File: src/rtl/elastic_align_ctrl_pkg.sv
// Shared definitions for the RX elastic-buffer link supervisor: ALIGNp primitive,
// FSM state codes and the registered input word with its qualifier functions.
package elastic_align_ctrl_pkg;

    localparam logic [31:0] ALIGN_PRIM = 32'h7B4A_4ABC;

    typedef enum logic [2:0] {
        ST_WAIT    = 3'd0,
        ST_SYNC    = 3'd1,
        ST_LOCKED  = 3'd2,
        ST_REALIGN = 3'd3,
        ST_HOLDOFF = 3'd4
    } state_t;

    typedef struct packed {
        logic        en;
        logic        clear_cnt;
        logic        isaligned;
        logic [31:0] data;
        logic [3:0]  charisk;
        logic [3:0]  notintable;
        logic [3:0]  disperror;
        logic        full;
        logic        empty;
    } rx_word_t;

    // A dword carrying any code error can never qualify as ALIGNp.
    function automatic logic is_alignp(input rx_word_t w);
        return (w.data == ALIGN_PRIM) && (w.charisk == 4'h1) &&
               (w.notintable == 4'h0) && (w.disperror == 4'h0);
    endfunction

    function automatic logic is_code_err(input rx_word_t w);
        return (|w.notintable) | (|w.disperror);
    endfunction

endpackage

File: src/rtl/elastic_align_ctrl_sat_counter.sv
// Saturating up-counter for link statistics; clear has priority over increment.
module sat_counter #(
    parameter int WIDTH = 16
) (
    input  logic             clk,
    input  logic             rst,
    input  logic             inc,
    input  logic             clr,
    output logic [WIDTH-1:0] q
);

    always_ff @(posedge clk) begin
        if (rst || clr)
            q <= '0;
        else if (inc && (q != '1))
            q <= q + WIDTH'(1);
    end

endmodule

File: src/rtl/elastic_align_ctrl.sv
// Link supervisor on the rclk side of the RX elastic buffer: qualifies ALIGNp cadence,
// code errors and slips, declares link_ok, and requests a PHY realign on loss of lock.
module elastic_align_ctrl
    import elastic_align_ctrl_pkg::*;
#(
    parameter int ALIGN_PERIOD_MAX = 256,
    parameter int LOCK_ALIGNS      = 2,
    parameter int ERR_THRESHOLD    = 4,
    parameter int HOLDOFF_CYCLES   = 1024,
    parameter int CNT_WIDTH        = 16
) (
    input  logic                 clk,
    input  logic                 rst,
    input  logic                 en,
    input  logic                 clear_cnt,
    input  logic                 isaligned_in,
    input  logic [31:0]          data_in,
    input  logic [3:0]           charisk_in,
    input  logic [3:0]           notintable_in,
    input  logic [3:0]           disperror_in,
    input  logic                 full_in,
    input  logic                 empty_in,
    output logic                 realign_req,
    output logic                 link_ok,
    output logic [2:0]           state,
    output logic [CNT_WIDTH-1:0] err_cnt,
    output logic [CNT_WIDTH-1:0] slip_cnt,
    output logic [CNT_WIDTH-1:0] realign_cnt
);

    localparam int DW_W  = $clog2(ALIGN_PERIOD_MAX + 1);
    localparam int AS_W  = $clog2(LOCK_ALIGNS + 1);
    localparam int ACC_W = $clog2(ERR_THRESHOLD + 1);
    localparam int HO_W  = $clog2(HOLDOFF_CYCLES + 1);

    localparam logic [DW_W-1:0]  DW_LAST = DW_W'(ALIGN_PERIOD_MAX - 1);
    localparam logic [HO_W-1:0]  HO_LAST = HO_W'(HOLDOFF_CYCLES - 1);
    localparam logic [AS_W-1:0]  AS_LOCK = AS_W'(LOCK_ALIGNS);
    localparam logic [ACC_W-1:0] ACC_MAX = ACC_W'(ERR_THRESHOLD);

    rx_word_t         rx_q;
    state_t           state_q, state_nx;
    logic [AS_W-1:0]  seen, seen_nx;
    logic [ACC_W-1:0] acc, acc_nx;
    logic [DW_W-1:0]  dw_cnt;
    logic [HO_W-1:0]  ho_cnt;

    logic alignp, code_err, slip, missing, err_event, hold;

    always_ff @(posedge clk) begin
        if (rst)
            rx_q <= '0;
        else
            rx_q <= '{en: en, clear_cnt: clear_cnt, isaligned: isaligned_in,
                      data: data_in, charisk: charisk_in, notintable: notintable_in,
                      disperror: disperror_in, full: full_in, empty: empty_in};
    end

    assign alignp    = is_alignp(rx_q);
    assign code_err  = is_code_err(rx_q);
    assign slip      = rx_q.full | rx_q.empty;
    // Dword counter parks at its last value, so missing repeats every dword until ALIGNp returns.
    assign missing   = (dw_cnt == DW_LAST) && !alignp;
    assign err_event = code_err | slip | missing;
    assign hold      = (state_q == ST_HOLDOFF);

    always_comb begin
        state_nx = state_q;
        seen_nx  = seen;
        acc_nx   = '0;
        case (state_q)
            ST_WAIT: begin
                seen_nx = '0;
                if (rx_q.isaligned)
                    state_nx = ST_SYNC;
            end
            ST_SYNC: begin
                if (err_event || !rx_q.isaligned) begin
                    state_nx = ST_REALIGN;
                end else if (alignp) begin
                    seen_nx = seen + AS_W'(1);
                    if (seen_nx == AS_LOCK)
                        state_nx = ST_LOCKED;
                end
            end
            ST_LOCKED: begin
                // Error and ALIGNp in the same dword cancel out.
                acc_nx = acc;
                if (err_event && !alignp)
                    acc_nx = acc + ACC_W'(1);
                else if (alignp && !err_event && (acc != '0))
                    acc_nx = acc - ACC_W'(1);
                if ((acc_nx == ACC_MAX) || !rx_q.isaligned)
                    state_nx = ST_REALIGN;
            end
            ST_REALIGN: state_nx = ST_HOLDOFF;
            ST_HOLDOFF: begin
                if (ho_cnt == HO_LAST)
                    state_nx = ST_WAIT;
            end
            default: state_nx = ST_WAIT;
        endcase
        if (!rx_q.en)
            state_nx = ST_WAIT;
    end

    always_ff @(posedge clk) begin
        if (rst) begin
            state_q     <= ST_WAIT;
            seen        <= '0;
            acc         <= '0;
            dw_cnt      <= '0;
            ho_cnt      <= '0;
            link_ok     <= 1'b0;
            realign_req <= 1'b0;
        end else begin
            state_q     <= state_nx;
            seen        <= seen_nx;
            acc         <= acc_nx;
            link_ok     <= (state_nx == ST_LOCKED);
            realign_req <= (state_nx == ST_REALIGN);
            if (alignp || (state_nx != state_q))
                dw_cnt <= '0;
            else if (dw_cnt != DW_LAST)
                dw_cnt <= dw_cnt + DW_W'(1);
            if (!hold)
                ho_cnt <= '0;
            else
                ho_cnt <= ho_cnt + HO_W'(1);
        end
    end

    assign state = state_q;

    sat_counter #(.WIDTH(CNT_WIDTH)) u_err_cnt (
        .clk(clk), .rst(rst), .inc(code_err && !hold), .clr(rx_q.clear_cnt), .q(err_cnt)
    );

    sat_counter #(.WIDTH(CNT_WIDTH)) u_slip_cnt (
        .clk(clk), .rst(rst), .inc(slip && !hold), .clr(rx_q.clear_cnt), .q(slip_cnt)
    );

    sat_counter #(.WIDTH(CNT_WIDTH)) u_realign_cnt (
        .clk(clk), .rst(rst), .inc(state_q == ST_REALIGN), .clr(rx_q.clear_cnt), .q(realign_cnt)
    );

endmodule

File: config.mk
export PLATFORM = ihp-sg13g2
export DESIGN_NAME = elastic_align_ctrl
export DESIGN_NICKNAME = d
export VERILOG_FILES = /design/src/rtl/elastic_align_ctrl_pkg.sv /design/src/rtl/elastic_align_ctrl_sat_counter.sv /design/src/rtl/elastic_align_ctrl.sv
export SDC_FILE = /design/constraint.sdc
export NUM_CORES = 1
export LEC_CHECK = 0
export ABC_AREA = 0
export BUFFER_PORTS_ARGS = -buffer_cell sg13g2_buf_2
export CORE_MARGIN = 17
export CORE_UTILIZATION = 40
export CTS_CLUSTER_DIAMETER = 80
export CTS_CLUSTER_SIZE = 7
export DETAILED_ROUTE_END_ITERATION = 10
export SYNTH_ARGS = -nofsm -noshare
export SYNTH_HDL_FRONTEND = slang
export SYNTH_SLANG_ARGS = --single-unit
File: constraint.sdc
create_clock -name clk -period 1.6 [get_ports clk]
set_input_delay 0 -clock clk [delete_from_list [all_inputs] [get_ports clk]]
set_output_delay 0 -clock clk [all_outputs]
set_load 0.01 [all_outputs]
==> impl_metrics.yaml, run 1 <==
timing:
  drv_slew: 0
  final_hold_viol_count: 0
  fmaxAchievable_ghz: 0.673
  tightest_slew_ns: 0.275
  setup_tns_ns: 0
  period_needed_ns: 1.49
  drv_fanout: 1
  slew_headroom_pct: 89.0
  fin_crit_sh_pct: 92.9
  report.final.setup_viol: 0
  clock_skew_ns: 0.0234
finish:
  final_util_pct: 58.0
  antenna-diode-count: 0
  nNetsFinal: 980
  fillers: 1339
  syn2layout_area_growth_pct: 39.5
  drive_gt1_share_pct: 19.4
routing:
  wl_metal3_um: 8550
  routed_wl_um: 19600
  post-route-drc-count: 0
  postRouteAntennaNets: 0
  drt-metal2-wl_um: 10800
  routedWlPerCell_um: 21.2
  wl_metal4_um: 260
  num_vias: 4663
  drtIter0Drc: 196
  viasPerCell: 5.02
  firstDrtPassIters: 4
worst_setup_path:
  r2r_cells: 7
  endpoint_kind: "flop"
  cp_max_fo: 4
  cp_top_family: "simple AND/OR/NAND/NOR gates"
  worstPathCellList: "nor4_2 > and2_2 > and3_2 > and4_1 > mux2_2 > a221oi_1 > and3_1"
  crit_slowest_cell: "nor4_2"
  crit_buf_inv: 0
  crit_cells: 7
  cp.required_ns: 1.84
  max_stage_delay_ns: 0.19
  worst_ep_arrival_time_ns: 1.73
  crit_path_start_kind: "flop"
  path_class: "flop to flop"
placement:
  place_hpwl_um: 14100
  gp_congestion: 0.573
  io_buffers: 103
run:
  maxCapViolations: 0
clock_tree:
  htree_levels: 5
  cts_buffers: 49
  cts_sinks: 127
  clk_latency_ns: 0.38
  cts_tree: "built"
  root_buffer: "buf_8"
  path_clk_slew_ns: 0.02
  clock_path_buffers: 3
synth:
  ys_warn_count: 1
  ys.flop_type: "dfrbpq_1"
  synth_top_area_share_pct: 57.6
  syn_area_sq_um: 10800
  syn_avg_cell_area_sq_um: 18.6
  synth.area.top_cells: "dfrbpq_1 (58%), nor2_1 (5.8%), nor2b_1 (4.6%)"
  synth_top_cell_by_area: "dfrbpq_1"
  synthDistinctLibCells: 39
  synth_cells: 581
  synth-seq-area-share_pct: 57.6
  ys_ff_latch: 127
power_and_ir_drop:
  p_int_mw: 7.52
  p_comb_share_pct: 3.5
  swShare_pct: 14.7
  powerDensity_nw_per_um2: 586
  peakVddDrop_mv: 7.14
  seqPwrFrac_pct: 50.0
  netSwitchingPower_mw: 1.30
  pwr-share-clk_pct: 46.5
  leakage_nw: 792
floorplan:
  initial_core_util_pct: 41.6
  num_tap_cells: 0
  ioPinCount: 104
  core_area_sq_um: 26000
  die_w_um: 198
  rows: 42
  die_h_um: 198
  dieArea_sq_um: 39300
run_status:
  violations: "fanout limit"
  outcome: "finished, violations left"
global_route:
  grt_pass1_vias: 4928
  antenna_found_initial: 0
  grt_max_degree: 17
  groute.usage.overall_pct: 6.86
  grt_pass1_wl_um: 31500
  grt-ovfl-total: 0
worst_hold_path:
  holdPathStages: 3
  hp-class: "input pin to flop"
## worst reg2reg max path, stage by stage, from the launching register on
cell and delay [ns]:
dfrbpq_1 0.17, nor4_2 0.19, and2_2 0.16, and3_2 0.15, and4_1 0.18, mux2_2 0.19, a221oi_1 0.16, and3_1 0.15
## sequential cells by signal (all words and copies together), names as in the netlist
signal and flops:
acc 3, seen 2, rx_q 49, realign_req 1
ho_cnt 11, u_realign_cnt.q 16, u_slip_cnt.q 16, state 3
dw_cnt 9, u_err_cnt.q 16, link_ok 1
## through the flow
step | std cells | hold WS (ns) | total power [mW] | setup slack [ns] | instance area, sq um
2_1_floorplan | 707 | 0.0901 | 4.57 | 0.135 | 11700
3_3_place_gp | 816 | 0.154 | 4.65 | 0.0572 | 12500
3_5_place_dp | 816 | 0.157 | 4.65 | 0.0244 | 12500
4_1_cts | 922 | 0.141 | 8.87 | 0.0115 | 15000
5_1_grt | 928 | 0.109 | 9.11 | -0.0250 | 15100
6_report | 928 | 0.159 | 8.82 | 0.114 | 15100
## routing by layer
| metal | share of wire, % | vias to the layer above | GRT usage, % |
|---|---|---|---|
| Metal4 | 1.3 | 0 | 0.158 |
| Metal1 | - | 2599 | - |
| Metal2 | 55 | 2022 | 17.1 |
| Metal5 | 0 | - | 0 |
| Metal3 | 44 | 42 | 10.9 |
## area by class of cell
cell class	instances	area [sq um]	share of cell area, %
sequential	127	6220	41.3
multi-input combinational	397	4100	27.2
timing repair buffer	202	2170	14.4
clock buffer	49	1500	9.99
tie	127	922	6.12
inverter	25	136	0.904
clock inverter	1	5.44	0.0361
## synthesized netlist by cell type, types with 8 or more instances
master,instances
dfrbpq_1,127
nor2_1,87
nor2b_1,55
nand2_1,30
nand3_1,30
xnor2_1,28
xor2_1,28
inv_1,25
and2_1,15
buf_1,15
nand4_1,15
and4_1,14
a21oi_1,13
o21ai_1,12
nor3_1,10
and3_1,9
buf_8,8
## path summary, 6_finish.rpt
| kind | from | to | slack, ns |
|---|---|---|---|
| worst max-delay path | rx_q[8] | state[0] | 0.11 |
| worst min register to register | dw_cnt[8] | dw_cnt[8] | 0.30 |
| worst max register to register | rx_q[8] | state[0] | 0.11 |
| worst min-delay path | data_in[6] | rx_q[20] | 0.16 |
## cells in the final DEF, fill, tap and decap left out, types with 3 or more instances in the layout
master | netlist | layout
dfrbpq_1 | 127 | 127
tiehi | 1 | 127
buf_2 | 6 | 105
nor2_1 | 87 | 87
dlygate4sd3_1 | 0 | 56
nor2b_1 | 55 | 55
buf_1 | 15 | 40
buf_8 | 8 | 33
nand3_1 | 30 | 30
nand2_1 | 30 | 30
xor2_1 | 28 | 28
xnor2_1 | 28 | 28
inv_1 | 25 | 26
buf_16 | 0 | 16
nand4_1 | 15 | 15
and4_1 | 14 | 14
and2_1 | 15 | 13
a21oi_1 | 13 | 13
o21ai_1 | 12 | 12
nor3_1 | 10 | 10
nor4_2 | 6 | 10
and3_1 | 9 | 8
or2_1 | 6 | 6
nand3b_1 | 5 | 5
a221oi_1 | 4 | 4
a22oi_1 | 4 | 4
and2_2 | 1 | 3
## kinds of logic (layout without fill, tap and decap cells)
family | count (synthesis) | in the layout | synth area share [%]
AO/OA/AOI/OAI | 36 | 36 | 3.41
XOR/XNOR | 56 | 56 | 7.53
buffers and inverters | 56 | 277 | 4.79
flip-flops | 127 | 127 | 57.6
multiplexers | 3 | 3 | 0.538
other | 1 | 127 | 0.0672
AND/OR/NAND/NOR | 302 | 302 | 26.1
## power groups by stage
stage          Sequential (mW)  Clock [mW]  Combinational [mW]
6_report                  4.41        4.10               0.313
5_1_grt                   4.41        4.35               0.348
4_1_cts                   4.41        4.17               0.299
3_5_place_dp              4.44           0               0.217
3_3_place_gp              4.43           0               0.212
2_1_floorplan             4.43           0               0.140
## repair_timing
| action | in CTS | in global routing |
|---|---|---|
| endpoints found under the setup margin | 0 | 12 |
| hold endpoints to repair | 55 | 0 |
| resized for setup | 0 | 9 |
| setup buffers | 0 | 6 |
| hold buffers | 56 | 0 |
Power figures use the tool's default switching activity.
==> run 2: changes to the inputs <==
--- a/config.mk
+++ b/config.mk
@@ -6,12 +6,12 @@
 export NUM_CORES = 1
 export LEC_CHECK = 0
 export ABC_AREA = 0
-export BUFFER_PORTS_ARGS = -buffer_cell sg13g2_buf_2
 export CORE_MARGIN = 17
 export CORE_UTILIZATION = 40
 export CTS_CLUSTER_DIAMETER = 80
 export CTS_CLUSTER_SIZE = 7
 export DETAILED_ROUTE_END_ITERATION = 10
+export DONT_BUFFER_PORTS = 1
 export SYNTH_ARGS = -nofsm -noshare
 export SYNTH_HDL_FRONTEND = slang
 export SYNTH_SLANG_ARGS = --single-unit
==> run 2 against run 1 <==
The flow still finishes with violations (fanout limit). Routed wire length decreased by 3.2%. Critical path depth is 1 higher. Non-clock buffer count down 98. First-iteration DRC count is the same. Sequential share of layout area grew 2.9 points. Critical endpoint is now dw_cnt[4]. Via count down 5.1%. Power shrank 0.60%. Global-route usage fell by 0.47 points. Die area is the same. Largest cell class unchanged. Combinational power down 18%. Critical path type unchanged.
==> impl_metrics.yaml, run 2 (synthesized netlist as in run 1, its figures left out) <==
routing:
  wl_metal3_um: 7990
  post-route-drc-count: 0
  drtIter0Drc: 196
  wl_metal4_um: 391
  drt-metal2-wl_um: 10600
  routed_wl_um: 19000
  firstDrtPassIters: 4
  num_vias: 4424
  viasPerCell: 5.33
  routedWlPerCell_um: 22.9
  postRouteAntennaNets: 0
timing:
  period_needed_ns: 1.52
  tightest_slew_ns: 0.264
  finalWorstSetupSlack_ns: 0.0804
  slew_headroom_pct: 89.5
  whs_ns: 0.0998
  report.final.setup_viol: 0
  setup_tns_ns: 0
  clock_skew_ns: 0.00597
  fmaxAchievable_ghz: 0.658
  drv_fanout: 1
  fin_crit_sh_pct: 95.0
  drv_slew: 0
  final_hold_viol_count: 0
worst_setup_path:
  r2r_slack_ns: 0.08
  r2r_cells: 8
  crit_path_start_kind: "flop"
  endpoint_kind: "flop"
  r2r-end: "dw_cnt[4]"
  cp_max_fo: 5
  r2r-start: "rx_q[29]"
  path_class: "flop to flop"
  cp.required_ns: 1.84
  worst_ep_arrival_time_ns: 1.76
finish:
  layout_common_cells: "dfrbpq_1 (127), tiehi (127), nor2_1 (87)"
  fillers: 1345
  nNetsFinal: 882
  antenna-diode-count: 0
  top_register: "rx_q"
  drive_gt1_share_pct: 8.43
  final_cells: 830
  syn2layout_area_growth_pct: 30.3
  largest_reg_flops: 49
worst_hold_path:
  holdPathStages: 2
  hp-class: "input pin to flop"
  hp-start: "data_in[9]"
  hold_end: "rx_q[23]"
floorplan:
  initial_core_util_pct: 41.6
  dieArea_sq_um: 39300
  ioPinCount: 104
  die_w_um: 198
  rows: 42
  core_area_sq_um: 26000
  die_h_um: 198
  num_tap_cells: 0
clock_tree:
  cts_buffers: 49
  clock_path_buffers: 3
  htree_levels: 5
  cts_sinks: 127
  root_buffer: "buf_8"
  clk_latency_ns: 0.36
  cts_tree: "built"
  path_clk_slew_ns: 0.02
placement:
  place_hpwl_um: 13300
  place_inst: 717
  gp_congestion: 0.569
  io_buffers: 0
  pre_cts_slack_ns: 0.0850
global_route:
  grt-ovfl-total: 0
  groute.usage.overall_pct: 6.40
  grt_pass1_vias: 4420
  grt_max_degree: 54
  antenna_found_initial: 0
  grt_pass1_wl_um: 29000
power_and_ir_drop:
  power_mw: 8.77
  peakVddDrop_mv: 6.35
  leakage_nw: 850
  powerDensity_nw_per_um2: 623
run_status:
  violations: "fanout limit"
  outcome: "finished, violations left"
run:
  maxCapViolations: 0
run 2: per-stage QoR:
stage | utilization (%) | area, sq um
6_report | 54.2 | 14100
5_1_grt | 54.2 | 14100
4_1_cts | 53.8 | 14000
3_5_place_dp | 44.8 | 11600
3_3_place_gp | 44.8 | 11600
2_1_floorplan | - | 11700
run 2: how the worst max path moves through the flow:
stage / from / endpoint / depth (start not counted)
floorplan: rx_q[8] / state[0] / 9
global placement: rx_q[31] / realign_req / 7
detailed placement: rx_q[25] / dw_cnt[4] / 8
CTS: rst / u_realign_cnt.q[5] / 5
global route: rx_q[29] / dw_cnt[4] / 8
finish: rx_q[29] / dw_cnt[4] / 8
run 2: power breakdown:
part           total [mW]  switching, mW  internal [mW]
sequential           4.41         0.0234           4.38
clock                4.10           1.14           2.96
combinational       0.258          0.126          0.133
run 2: repair_timing:
item | CTS | global route
hold buffers | 51 | 0
endpoints found under the setup margin | 0 | 12
setup buffers | 0 | 2
hold endpoints to repair | 71 | 0
gates resized for setup | 0 | 3
run 2: final cells by class:
| cell class | instances | area, sq um | area share [%] |
|---|---|---|---|
| Sequential cell | 127 | 6220 | 44.2 |
| Multi-Input combinational cell | 397 | 4060 | 28.9 |
| Clock buffer | 49 | 1500 | 10.7 |
| Timing Repair Buffer | 104 | 1220 | 8.66 |
| Tie cell | 127 | 922 | 6.55 |
| Inverter | 25 | 136 | 0.967 |
| Clock inverter | 1 | 5.44 | 0.0387 |
run 2: metal layers:
metal,vias to the layer above,GRT usage [%],part of all wire [%]
Metal1,2410,-,-
Metal2,1939,16.5,56
Metal3,75,9.80,42
Metal4,0,0,2.1
Metal5,-,0,0
run 2: worst max-delay path, stage by stage (launching register included):
cell and delay, ns:
dfrbpq_1 0.16, or4_1 0.21, nor4_2 0.16, and4_1 0.25
and2_1 0.18, nor4_1 0.08, a22oi_1 0.13, buf_1 0.16
nor2_1 0.06
